===== src/rtl/tt_pkg.sv =====
// Shared encodings for the marble launcher: colours, halt codes and FSM states.
package tt_pkg;

  localparam logic BLUE = 1'b0;
  localparam logic RED  = 1'b1;

  localparam logic [1:0] HALT_NONE      = 2'b00;
  localparam logic [1:0] HALT_INTERCEPT = 2'b01;
  localparam logic [1:0] HALT_EMPTY     = 2'b10;

  typedef enum logic [2:0] {
    S_IDLE    = 3'd0,
    S_RELEASE = 3'd1,
    S_RUN     = 3'd2,
    S_SETTLE  = 3'd3,
    S_DONE    = 3'd4
  } state_t;

endpackage


===== src/rtl/marble_stock.sv =====
// Per-colour marble stock: reloads to INIT, decrements on release, never wraps below zero.
module marble_stock #(
  parameter int INIT  = 8,
  parameter int CNT_W = 4
) (
  input  logic             clk,
  input  logic             rst_n,
  input  logic             reload,
  input  logic             dec,
  output logic [CNT_W-1:0] count,
  output logic             empty
);

  localparam logic [CNT_W-1:0] INIT_V = CNT_W'(INIT);

  logic [CNT_W-1:0] count_q, count_d;

  // A reload and a release can land on the same edge when go launches the first marble.
  always_comb begin
    count_d = count_q;
    if (reload) begin
      count_d = (dec && (INIT_V != '0)) ? INIT_V - 1'b1 : INIT_V;
    end else if (dec && (count_q != '0)) begin
      count_d = count_q - 1'b1;
    end
  end

  always_ff @(posedge clk or negedge rst_n) begin
    if (!rst_n) count_q <= INIT_V;
    else        count_q <= count_d;
  end

  assign count = count_q;
  assign empty = (count_q == '0);

endmodule


===== src/rtl/marble_launcher.sv =====
// Marble release sequencer: releases marbles on go and on lever hits, logs lever sides.
//
//  state     | meaning
//  ----------+-----------------------------------------------------------
//  S_IDLE    | waiting for go after reset
//  S_RELEASE | one-cycle start pulse, stock of selected colour decremented
//  S_RUN     | marble on the board; waiting for a lever hit or a stop
//  S_SETTLE  | down-counting before releasing the next marble
//  S_DONE    | run finished, halt_reason holds why; waits for go
module marble_launcher
  import tt_pkg::*;
#(
  parameter int BLUE_COUNT = 8,
  parameter int RED_COUNT  = 8,
  parameter int CNT_W      = 4,
  parameter int SETTLE     = 2,
  parameter int LOG_DEPTH  = 16
) (
  input  logic                           clk,
  input  logic                           rst_n,
  input  logic                           go,
  input  logic                           go_colour,
  input  logic                           lever_hit,
  input  logic                           lever_side,
  input  logic                           stopped,
  output logic                           start,
  output logic                           marble_colour,
  output logic [CNT_W-1:0]               blue_left,
  output logic [CNT_W-1:0]               red_left,
  output logic                           busy,
  output logic                           done,
  output logic [1:0]                     halt_reason,
  output logic [LOG_DEPTH-1:0]           log,
  output logic [$clog2(LOG_DEPTH+1)-1:0] log_len
);

  localparam int LEN_W = $clog2(LOG_DEPTH + 1);
  localparam int SET_W = (SETTLE > 1) ? $clog2(SETTLE) : 1;
  localparam logic [SET_W-1:0] SETTLE_LOAD = (SETTLE > 0) ? SET_W'(SETTLE - 1) : '0;
  localparam logic [LEN_W-1:0] LEN_MAX     = LEN_W'(LOG_DEPTH);

  state_t               state_q, state_d;
  logic                 sel_q, sel_d;
  logic                 start_q, start_d;
  logic                 colour_q, colour_d;
  logic                 busy_q, busy_d;
  logic                 done_q, done_d;
  logic [1:0]           halt_q, halt_d;
  logic [LOG_DEPTH-1:0] log_q, log_d;
  logic [LEN_W-1:0]     len_q, len_d;
  logic [SET_W-1:0]     settle_q, settle_d;

  logic reload, rel, dec_blue, dec_red;
  logic blue_empty, red_empty;

  marble_stock #(.INIT(BLUE_COUNT), .CNT_W(CNT_W)) u_blue (
    .clk    (clk),
    .rst_n  (rst_n),
    .reload (reload),
    .dec    (dec_blue),
    .count  (blue_left),
    .empty  (blue_empty)
  );

  marble_stock #(.INIT(RED_COUNT), .CNT_W(CNT_W)) u_red (
    .clk    (clk),
    .rst_n  (rst_n),
    .reload (reload),
    .dec    (dec_red),
    .count  (red_left),
    .empty  (red_empty)
  );

  always_comb begin
    state_d  = state_q;
    sel_d    = sel_q;
    start_d  = 1'b0;
    colour_d = colour_q;
    halt_d   = halt_q;
    log_d    = log_q;
    len_d    = len_q;
    settle_d = settle_q;
    reload   = 1'b0;
    rel      = 1'b0;
    dec_blue = 1'b0;
    dec_red  = 1'b0;

    case (state_q)
      S_IDLE, S_DONE: begin
        if (go) begin
          reload = 1'b1;
          log_d  = '0;
          len_d  = '0;
          halt_d = HALT_NONE;
          sel_d  = go_colour;
          // Stocks are being reloaded, so emptiness is judged on the reload value.
          if (((go_colour == BLUE) && (BLUE_COUNT == 0)) ||
              ((go_colour == RED)  && (RED_COUNT  == 0))) begin
            state_d = S_DONE;
            halt_d  = HALT_EMPTY;
          end else begin
            rel = 1'b1;
          end
        end
      end
      S_RELEASE: state_d = S_RUN;
      S_RUN: begin
        if (stopped) begin
          state_d = S_DONE;
          halt_d  = HALT_INTERCEPT;
        end else if (lever_hit) begin
          log_d = {log_q[LOG_DEPTH-2:0], lever_side};
          if (len_q != LEN_MAX) len_d = len_q + 1'b1;
          sel_d = lever_side;
          if ((lever_side == RED) ? red_empty : blue_empty) begin
            state_d = S_DONE;
            halt_d  = HALT_EMPTY;
          end else if (SETTLE == 0) begin
            rel = 1'b1;
          end else begin
            settle_d = SETTLE_LOAD;
            state_d  = S_SETTLE;
          end
        end
      end
      S_SETTLE: begin
        if (settle_q == '0) rel = 1'b1;
        else                settle_d = settle_q - 1'b1;
      end
      default: state_d = S_IDLE;
    endcase

    // Entering RELEASE: pulse start, latch colour and take the marble from stock on the same edge.
    if (rel) begin
      state_d  = S_RELEASE;
      start_d  = 1'b1;
      colour_d = sel_d;
      dec_blue = (sel_d == BLUE);
      dec_red  = (sel_d == RED);
    end

    busy_d = (state_d == S_RELEASE) || (state_d == S_RUN) || (state_d == S_SETTLE);
    done_d = (state_d == S_DONE);
  end

  always_ff @(posedge clk or negedge rst_n) begin
    if (!rst_n) begin
      state_q  <= S_IDLE;
      sel_q    <= BLUE;
      start_q  <= 1'b0;
      colour_q <= BLUE;
      busy_q   <= 1'b0;
      done_q   <= 1'b0;
      halt_q   <= HALT_NONE;
      log_q    <= '0;
      len_q    <= '0;
      settle_q <= '0;
    end else begin
      state_q  <= state_d;
      sel_q    <= sel_d;
      start_q  <= start_d;
      colour_q <= colour_d;
      busy_q   <= busy_d;
      done_q   <= done_d;
      halt_q   <= halt_d;
      log_q    <= log_d;
      len_q    <= len_d;
      settle_q <= settle_d;
    end
  end

  assign start         = start_q;
  assign marble_colour = colour_q;
  assign busy          = busy_q;
  assign done          = done_q;
  assign halt_reason   = halt_q;
  assign log           = log_q;
  assign log_len       = len_q;

endmodule


===== config.mk =====
export PLATFORM = asap7
export DESIGN_NAME = marble_launcher
export DESIGN_NICKNAME = d
export VERILOG_FILES = /design/src/rtl/tt_pkg.sv /design/src/rtl/marble_stock.sv /design/src/rtl/marble_launcher.sv
export SDC_FILE = /design/constraint.sdc
export NUM_CORES = 1
export LEC_CHECK = 0
export BUFFER_PORTS_ARGS = -buffer_cell BUFx2_ASAP7_75t_R
export CORE_ASPECT_RATIO = 2
export CORE_MARGIN = 3
export CORE_UTILIZATION = 35
export CORNER = TC
export DETAILED_ROUTE_END_ITERATION = 8
export SYNTH_ARGS = -nofsm -noshare
export SYNTH_HDL_FRONTEND = slang
export SYNTH_SLANG_ARGS = --single-unit

===== constraint.sdc =====
# times in ps, capacitances in fF
create_clock -name clk -period 720 [get_ports clk]
set_input_delay 72 -clock clk [delete_from_list [all_inputs] [get_ports clk]]
set_output_delay 72 -clock clk [all_outputs]
set_load 0.5 [all_outputs]

==> flow_metrics.tcl, run 1 <==
set metrics [dict create \
    status "complete, no violations" \
    synth_area_um2 30.1 \
    multi_input_area_um2 12.5 \
    vias 2175 \
    cap_violations 0 \
    grt_pass1_vias 2026 \
    synth-seq-cells 39 \
    synthArstFlopShare_pct 100 \
    min_period_ps 337 \
    worstPathCellList "AND3x1, AO32x1, OA21x2, AO32x1, AOI22x1" \
    power_uw 246 \
    final_core_util_pct 45.9 \
    path_clk_slew_ps 25 \
    p_leak_nw 26.0 \
    worstSetupPathType "flop to flop" \
    cts_resized 0 \
    cts_tree "done" \
    clockRootBuffer "BUFx4" \
    htree_levels 2 \
    synth_area_leader_cell "DFFASRHQNx1" \
    crit_arrival_ps 376 \
    nNetsFinal 302 \
    grt_pass1_wl_mm 1.07 \
    die_h_um 19.1 \
    fp.dieArea_um2 240 \
    stdcell_area_um2 37.8 \
    ys.flop_type "DFFASRHQNx1" \
    dp_cells 382 \
    fmax_ghz 2.96 \
    hpwl_um 543 \
    powerDensity_mw_per_mm2 6510 \
    antenna_cells 0 \
    yosysMostFrequentCell "INVx1" \
    synthTopCellsByCount "INVx1 (43), DFFASRHQNx1 (39), OR3x1 (20)" \
    cp_common_cell "AO32x1" \
    io_pins 42 \
    rsz0062_at_grt "no" \
    relSlewSlack_pct 40.8 \
    area_growth_pct 25.5 \
    clk_latency_ps 57 \
    seq_area_frac_synth_pct 49.1 \
    endpoint_kind "flop" \
    max_slew.worst_pin.slew_ps 189 \
    cp_data_required_time_ps 758 \
    worst_path_max_delay_cell "DFFASRHQNx1" \
    dpl_worst_slack_ps 381 \
    drc 0 \
    grt_usage_pct 3.48 \
    yosys-top-cells-area "DFFASRHQNx1 (49%), OAI21x1 (7.0%), INVx1 (6.3%), OR3x1 (5.8%), AO21x1 (4.4%)" \
    drtAntennaViolNets 0 \
    clock-sinks 39 \
    wl_per_cell_um 1.76 \
    cts-buffers-inserted 5 \
    drive_gt1_share_pct 26.4 \
    start_util_pct 36.6 \
    totalWireLength_um 686 \
    wl_m2_um 221 \
    dr.pass1.iters 2 \
    cp_slowest_stage_delay_ps 101 \
    routed-wl-m3_um 363 \
    syn_inst 217 \
    tns_ps 0 \
    worst_slack_ps 383 \
    placed_cell_area_um2 36.8 \
    gp_congestion 0.495 \
    ys_types 33 \
    min_path_type "input port to asynchronous set/reset pin" \
    path_max_fanout 15 \
    coreArea_um2 82.2 \
    slew_violations 0 \
    r2r_cells 5 \
    max-clock-path-buffers 2 \
    fillers 469 \
    yosys_warnings 1 \
    grt-ovfl-total 0 \
    holdWs_ps 41.5 \
    fp.dieW_um 12.6 \
    via_per_inst 5.58 \
    hold_buffers 0 \
    setup_viol 0 \
    synth_top_area_share_pct 49.1 \
    drt_iter0_drc 37 \
    wl_m4_um 80 \
    port_buffers 41 \
    fp-row-count 47 \
    vdd_drop_max_mv 1.22 \
    fin_crit_sh_pct 46.8 \
    regArea_um2 14.8 \
    grt_max_degree 40 \
    post-cts-setup-buffer-count 0 \
    stdcell_count 390 \
    fin_skew_ps 4.20 \
    post_synth.cell_area_avg_um2 0.139 \
    hold_viol_final 0 \
    cp-start-kind "flop" \
]
==> cell families after synthesis <==
kind of cell	Yosys count	synth area share [%]
XOR/XNOR	1	0.533
flip-flops	39	49.1
AND/OR/NAND/NOR	65	20.2
other	1	0.145
buffers and inverters	54	9.21
AO/OA/AOI/OAI	57	20.8
==> cell usage in the layout, fill, tap and decap left out, types with 2 or more instances in the layout <==
| cell type | synthesis | routed |
|---|---|---|
| INVx3 | 1 | 2 |
| NOR2x1 | 4 | 4 |
| OR5x1 | 2 | 2 |
| AO32x1 | 4 | 4 |
| AO22x1 | 3 | 3 |
| OR4x1 | 2 | 2 |
| AND3x1 | 8 | 8 |
| NAND2x1 | 9 | 9 |
| AO21x1 | 15 | 15 |
| OR2x2 | 2 | 2 |
| OR3x2 | 3 | 3 |
| DFFASRHQNx1 | 39 | 39 |
| OR3x1 | 20 | 20 |
| BUFx4 | 0 | 5 |
| TIEHIx1 | 1 | 39 |
| AND4x1 | 7 | 7 |
| BUFx2 | 6 | 41 |
| OA21x2 | 10 | 10 |
| OAI21x1 | 18 | 18 |
| INVx1 | 43 | 43 |
| AND2x2 | 6 | 6 |
| AOI22x1 | 2 | 2 |
==> routing by layer <==
layer / track usage (%) / vias up / share of wire (%)
M7: 0 / - / 0
M6: 0 / 0 / 0
M1: - / 840 / -
M4: 2.19 / 28 / 12
M3: 7.49 / 118 / 53
M2: 6.04 / 1189 / 32
M5: 1.19 / 0 / 2.9
==> worst max-delay path, delay by kind of cell, from the launching register on <==
family           cells  cell delay (ps)
flip-flops           1              101
AND/OR/NAND/NOR      1               70
AO/OA/AOI/OAI        4              145
==> flip-flops by register name, summed over array words and instances (netlist names) <==
name,count
log,16
log_len,5
u_blue.count,4
u_red.count,4
halt_reason,2
state_q,2
busy,1
done,1
marble_colour,1
sel_q,1
settle_q,1
start,1
==> power breakdown <==
part           switching (mW)  internal (mW)
Sequential             0.0195         0.0718
Clock                  0.0218         0.0235
Combinational          0.0585         0.0508
Total                  0.0998          0.146
==> area by class of cell <==
class / count / share of cell area, %
sequential: 39 / 39.1
multi-input combinational: 123 / 33.1
timing repair buffer: 41 / 7.91
tap: 94 / 7.26
inverter: 46 / 5.56
tie: 39 / 4.52
clock buffer: 7 / 2.35
clock inverter: 1 / 0.193
==> worst paths after layout <==
check,from,endpoint,slack (ps)
worst max-delay path,state_q[0]$_DFF_PN0_,u_red.count[1]$_DFFE_PN0P_,383
worst min-delay path,rst_n,log[12]$_DFFE_PN0P_,42
worst max register to register,state_q[0]$_DFF_PN0_,u_red.count[1]$_DFFE_PN0P_,383
worst min register to register,log[15]$_DFFE_PN0P_,log[15]$_DFFE_PN0P_,57
max in group asynchronous,rst_n,u_red.count[3]$_DFFE_PN1P_,598
min in group clk,stopped,halt_reason[0]$_DFFE_PN0P_,42
No activity file was read; power rests on OpenSTA's default activity.
==> run 2: changes to the inputs <==
--- a/config.mk
+++ b/config.mk
@@ -5,6 +5,7 @@
 export SDC_FILE = /design/constraint.sdc
 export NUM_CORES = 1
 export LEC_CHECK = 0
+export ABC_AREA = 1
 export BUFFER_PORTS_ARGS = -buffer_cell BUFx2_ASAP7_75t_R
 export CORE_ASPECT_RATIO = 2
 export CORE_MARGIN = 3
==> constraint.sdc (replaced) <==
# times in ps, capacitances in fF
create_clock -name clk -period 320 [get_ports clk]
set_input_delay 32 -clock clk [delete_from_list [all_inputs] [get_ports clk]]
set_output_delay 32 -clock clk [all_outputs]
set_load 0.5 [all_outputs]
==> run 2 against run 1 <==
Routed wire length rose by 1.9%. Synthesized area rose by 8.5%. Synthesized cell count rose by 10%. Utilization fell by 0.36 points. Register-to-register slack got worse by 350 ps. Critical path depth rose by 3. Critical endpoint is now log_len[1]$_DFFE_PN0P_.
==> flow_metrics.tcl, run 2 <==
set metrics [dict create \
    largest_register_ffs 16 \
    synthTopCellsByCount "INVx1 (45), DFFASRHQNx1 (39), NAND2x1 (25)" \
    drt_iter0_drc 24 \
    path_clk_slew_ps 22 \
    fp-row-count 49 \
    die_h_um 19.7 \
    yosys-top-cells-area "DFFASRHQNx1 (45%), NAND2x1 (6.7%), INVx1 (6.0%), AND3x1 (5.4%), AOI21x1 (5.0%)" \
    power_uw 636 \
    dr.pass1.iters 2 \
    min_period_ps 291 \
    min_path_type "input port to asynchronous set/reset pin" \
    area_growth_pct 25.7 \
    grt_max_degree 26 \
    post-cts-setup-buffer-count 0 \
    final_cell_mix "INVx1 (45), BUFx2 (44), DFFASRHQNx1 (39), TIEHIx1 (39), NAND2x1 (25)" \
    syn_inst 239 \
    port_buffers 41 \
    ys_types 29 \
    io_pins 42 \
    ys.flop_type "DFFASRHQNx1" \
    crit_arrival_ps 342 \
    coreArea_um2 90.0 \
    grt_pass1_vias 2228 \
    hpwl_um 593 \
    seq_area_frac_synth_pct 45.3 \
    vias 2200 \
    fin_skew_ps 3.04 \
    htree_levels 2 \
    vdd_drop_max_mv 3.11 \
    drc 0 \
    cp-start-kind "flop" \
    nNetsFinal 333 \
    synth_area_leader_cell "DFFASRHQNx1" \
    gp_congestion 0.517 \
    tns_ps 0 \
    rsz0062_at_grt "no" \
    powerDensity_mw_per_mm2 15500 \
    endpoint_kind "flop" \
    start_util_pct 36.3 \
    yosysMostFrequentCell "INVx1" \
    synth-seq-cells 39 \
    fmax_ghz 3.44 \
    grt-ovfl-total 0 \
    max_slew.worst_pin.slew_ps 120 \
    via_per_inst 5.18 \
    cts-buffers-inserted 5 \
    yosys_warnings 1 \
    final_common_cell "INVx1" \
    synthArstFlopShare_pct 100 \
    setup_viol 0 \
    p_leak_nw 27.8 \
    worstSetupPathType "flop to flop" \
    grt_pass1_wl_mm 1.12 \
    clk_latency_ps 55 \
    antenna_cells 0 \
    status "complete, no violations" \
    cts_tree "done" \
    path_max_fanout 9 \
    synth_top_area_share_pct 45.3 \
    clockRootBuffer "BUFx4" \
    max-clock-path-buffers 2 \
    relSlewSlack_pct 62.4 \
    fin_crit_sh_pct 90.9 \
    fp.dieW_um 12.8 \
    r2r_setup_slack_ps 29 \
    grt_usage_pct 3.51 \
    drive_gt1_share_pct 27.5 \
    post_synth.cell_area_avg_um2 0.137 \
    slew_violations 0 \
    drtAntennaViolNets 0 \
    synth_area_um2 32.6 \
    cp_data_required_time_ps 371 \
    fp.dieArea_um2 252 \
    hold_viol_final 0 \
    wl_per_cell_um 1.64 \
    totalWireLength_um 699 \
    cap_violations 0 \
    clock-sinks 39 \
]
[run 2: cell count changes in the layout (fill, tap and decap cells not counted), moves of 9 or more]
cell	before	now
OA21x2	10	1
AOI21x1	1	14
OR3x1	20	5
AND3x1	8	20
NAND2x1	9	25
AO21x2	1	11
[run 2: timing repair]
action | in CTS | in global routing
hold endpoints to repair | 22 | 0
hold buffers | 1 | 0
gates resized for setup | 0 | 0
[run 2: kinds of logic after synthesis]
kind of cell / count (synthesis) / synth area share [%]
simple gates: 75 / 22.0
compound gates: 62 / 20.9
buf+inv: 57 / 9.25
flops: 39 / 45.3
xor+xnor: 5 / 2.46
other cells: 1 / 0.134
[run 2: area by class of cell]
cell class	instances	area, µm²
tap	98	2.86
tie	39	1.71
timing repair buffer	47	3.56
inverter	52	2.46
clock buffer	8	0.860
fill	501	49.0
sequential	39	14.8
multi-input combinational	142	14.8
[run 2: power by group]
group	internal, mW	switching [mW]
Sequential	0.162	0.0350
Clock	0.0474	0.0444
Combinational	0.141	0.207
Total	0.350	0.286
[run 2: path summary, 6_finish.rpt]
check,startpoint,end,cells after the start
hold / removal,rst_n,log[2]$_DFFE_PN0P_,2
setup reg to reg,done$_DFF_PN0_,log_len[1]$_DFFE_PN0P_,8
setup / recovery,done$_DFF_PN0_,log_len[1]$_DFFE_PN0P_,8
hold reg to reg,halt_reason[0]$_DFFE_PN0P_,halt_reason[0]$_DFFE_PN0P_,1
min in group clk,stopped,halt_reason[0]$_DFFE_PN0P_,3
max in group asynchronous,rst_n,log_len[1]$_DFFE_PN0P_,3
[run 2: layer usage]
layer | vias up | global-route usage [%] | wire length (µm)
M2 | 1213 | 5.80 | 219
M3 | 76 | 8.04 | 392
M1 | 891 | - | -
M4 | 20 | 2.00 | 72
M7 | - | 0 | 0
M5 | 0 | 1.04 | 15
M6 | 0 | 0 | 0
[run 2: worst max-delay path: stages (launching register included)]
cell and delay, ps:
DFFASRHQNx1 79, NAND3x2 45, INVx3 20, AND2x4 27
NOR2x2 26, NOR2x2 30, INVx4 18, NOR2x1 11
AO21x2 25
[run 2: stage by stage]
step,area (µm²),worst slack [ps],std cells,util (%),hold WS [ps]
detailed placement,40.1,28.8,416,44.5,54.7
CTS,41.0,28.1,425,45.6,4.82
global route,41.0,17.0,425,45.6,4.21
global placement,40.1,35.2,416,44.5,54.0
finish,41.0,29.1,425,45.6,4.44
floorplan,34.3,39.3,277,-,5.33
==> run 3: changes to the inputs <==
--- a/config.mk
+++ b/config.mk
@@ -9,9 +9,10 @@
 export BUFFER_PORTS_ARGS = -buffer_cell BUFx2_ASAP7_75t_R
 export CORE_ASPECT_RATIO = 2
 export CORE_MARGIN = 3
-export CORE_UTILIZATION = 35
+export CORE_UTILIZATION = 55
 export CORNER = TC
 export DETAILED_ROUTE_END_ITERATION = 8
+export PLACE_DENSITY = 0.79
 export SYNTH_ARGS = -nofsm -noshare
 export SYNTH_HDL_FRONTEND = slang
 export SYNTH_SLANG_ARGS = --single-unit
==> run 3 against run 2 <==
Final area shrank 1.2%. Worst hold slack lost 0.35 ps. Critical path depth is the same. Register-to-register slack is essentially flat. Sequential power is essentially flat. Critical path type unchanged. Largest cell class unchanged.
==> flow_metrics.tcl, run 3 (synthesis results as in run 2) <==
set metrics [dict create \
    status "complete, no violations" \
    clk_latency_ps 53 \
    cap_violations 0 \
    dpl_worst_slack_ps 33.4 \
    clockRootBuffer "BUFx2" \
    cts-buffers-inserted 5 \
    tns_ps 0 \
    max-clock-path-buffers 2 \
    holdCritStartpoint "stopped" \
    grt_use_m2_pct 7.29 \
    dr.pass1.iters 4 \
    drt_iter0_drc 69 \
    grt_usage_pct 4.28 \
    via_per_inst 5.50 \
    hpwl_um 567 \
    fp-row-count 39 \
    die_h_um 16.9 \
    vdd_drop_max_mv 6.23 \
    drtAntennaViolNets 0 \
    fp.dieW_um 11.4 \
    crit_start "done$_DFF_PN0_" \
    gp_congestion 0.538 \
    io_pins 42 \
    worst_slack_ps 30.3 \
    r2r-start "done$_DFF_PN0_" \
    use_m3_pct 9.49 \
    fin_crit_sh_pct 90.5 \
    setup_viol 0 \
    nNetsFinal 337 \
    htree_levels 2 \
    regArea_um2 14.8 \
    fp.dieArea_um2 193 \
    grt-ovfl-total 0 \
    vias 2251 \
    crit_arrival_ps 325 \
    final_cell_mix "BUFx2 (52), INVx1 (45), DFFASRHQNx1 (39), TIEHIx1 (39), NAND2x1 (25)" \
    min_path_type "input port to flop" \
    path_max_fanout 11 \
    wl_per_cell_um 1.63 \
    final_common_cell "BUFx2" \
    fmax_ghz 3.45 \
    fillers 331 \
    cp-start-kind "flop" \
    hold_viol_final 0 \
    cp_data_required_time_ps 355 \
    clock-sinks 39 \
    largest_register_ffs 16 \
    endpoint_kind "flop" \
    slew_violations 0 \
    path_clk_slew_ps 33 \
    relSlewSlack_pct 71.4 \
    rsz0062_at_grt "no" \
    grtUsagem4_pct 2.46 \
    grt_pass1_vias 2175 \
    worstSetupPathType "flop to flop" \
    multi_input_area_um2 14.8 \
    drive_gt1_share_pct 28.4 \
    totalWireLength_um 668 \
    grt_pass1_wl_mm 1.07 \
    powerDensity_mw_per_mm2 15600 \
    area_growth_pct 24.2 \
    max_slew.worst_pin.slew_ps 91.4 \
    min_period_ps 290 \
    power_uw 631 \
    busiest_layer "M3" \
    coreArea_um2 56.9 \
    fin_skew_ps 4.76 \
    p_leak_nw 27.8 \
    antenna_cells 0 \
    cts_resized 0 \
    port_buffers 41 \
    drc 0 \
    start_util_pct 57.4 \
    grt_max_degree 21 \
    cts_tree "done" \
]
[run 3: layout make-up]
cell class / instances / share of cell area, %
sequential: 39 / 36.5
tie: 39 / 4.21
tap: 78 / 5.61
multi-input combinational: 142 / 36.5
clock buffer: 8 / 1.76
timing repair buffer: 51 / 9.39
inverter: 52 / 6.08
[run 3: repair_timing]
action / 4_1_cts / 5_1_grt
setup buffers: 0 / 0
hold buffers: 4 / 0
endpoints found under the hold margin: 19 / 0
[run 3: critical path, stage by stage (launching register included)]
cell and delay [ps]:
DFFASRHQNx1 83, NAND3x2 32, INVx3 20, AND2x4 28, NOR2x2 29, NOR2x2 33, INVx4 19, NAND2x1 13
OAI21x1 9
[run 3: report_power, final]
group          switching, mW  leakage [nW]  total (mW)  internal, mW
logic                  0.212          21.0       0.354         0.142
registers             0.0361          5.97       0.197         0.161
clock network         0.0448         0.784      0.0797        0.0350
total                  0.293          27.8       0.631         0.338
[run 3: stage by stage]
| step | cell area [µm²] | hold slack (ps) | util (%) | cells |
|---|---|---|---|---|
| final | 40.5 | 4.08 | 71.3 | 409 |
| after global routing | 40.5 | 1.68 | 71.3 | 409 |
| after CTS | 40.5 | 4.20 | 71.3 | 409 |
| after detailed placement | 39.5 | 47.7 | 69.5 | 397 |
| after global placement | 39.5 | 47.9 | 69.5 | 397 |
| after floorplan | 34.3 | 5.33 | - | 277 |
[run 3: final timing paths]
| check | endpoint | slack (ps) | cells past startpoint |
|---|---|---|---|
| setup / recovery | log_len[4]$_DFFE_PN0P_ | 30 | 8 |
| hold / removal | halt_reason[0]$_DFFE_PN0P_ | 4 | 3 |
| setup reg to reg | log_len[4]$_DFFE_PN0P_ | 30 | 8 |
| hold reg to reg | halt_reason[0]$_DFFE_PN0P_ | 55 | 1 |
| max in group asynchronous | halt_reason[1]$_DFFE_PN0P_ | 240 | 5 |
| min in group asynchronous | u_blue.count[3]$_DFFE_PN1P_ | 14 | 4 |
[run 3: layer usage]
metal | wire, µm | part of all wire (%)
M7 | 0 | 0
M6 | 0 | 0
M5 | 25 | 3.7
M4 | 63 | 9.4
M3 | 361 | 54
M2 | 217 | 32
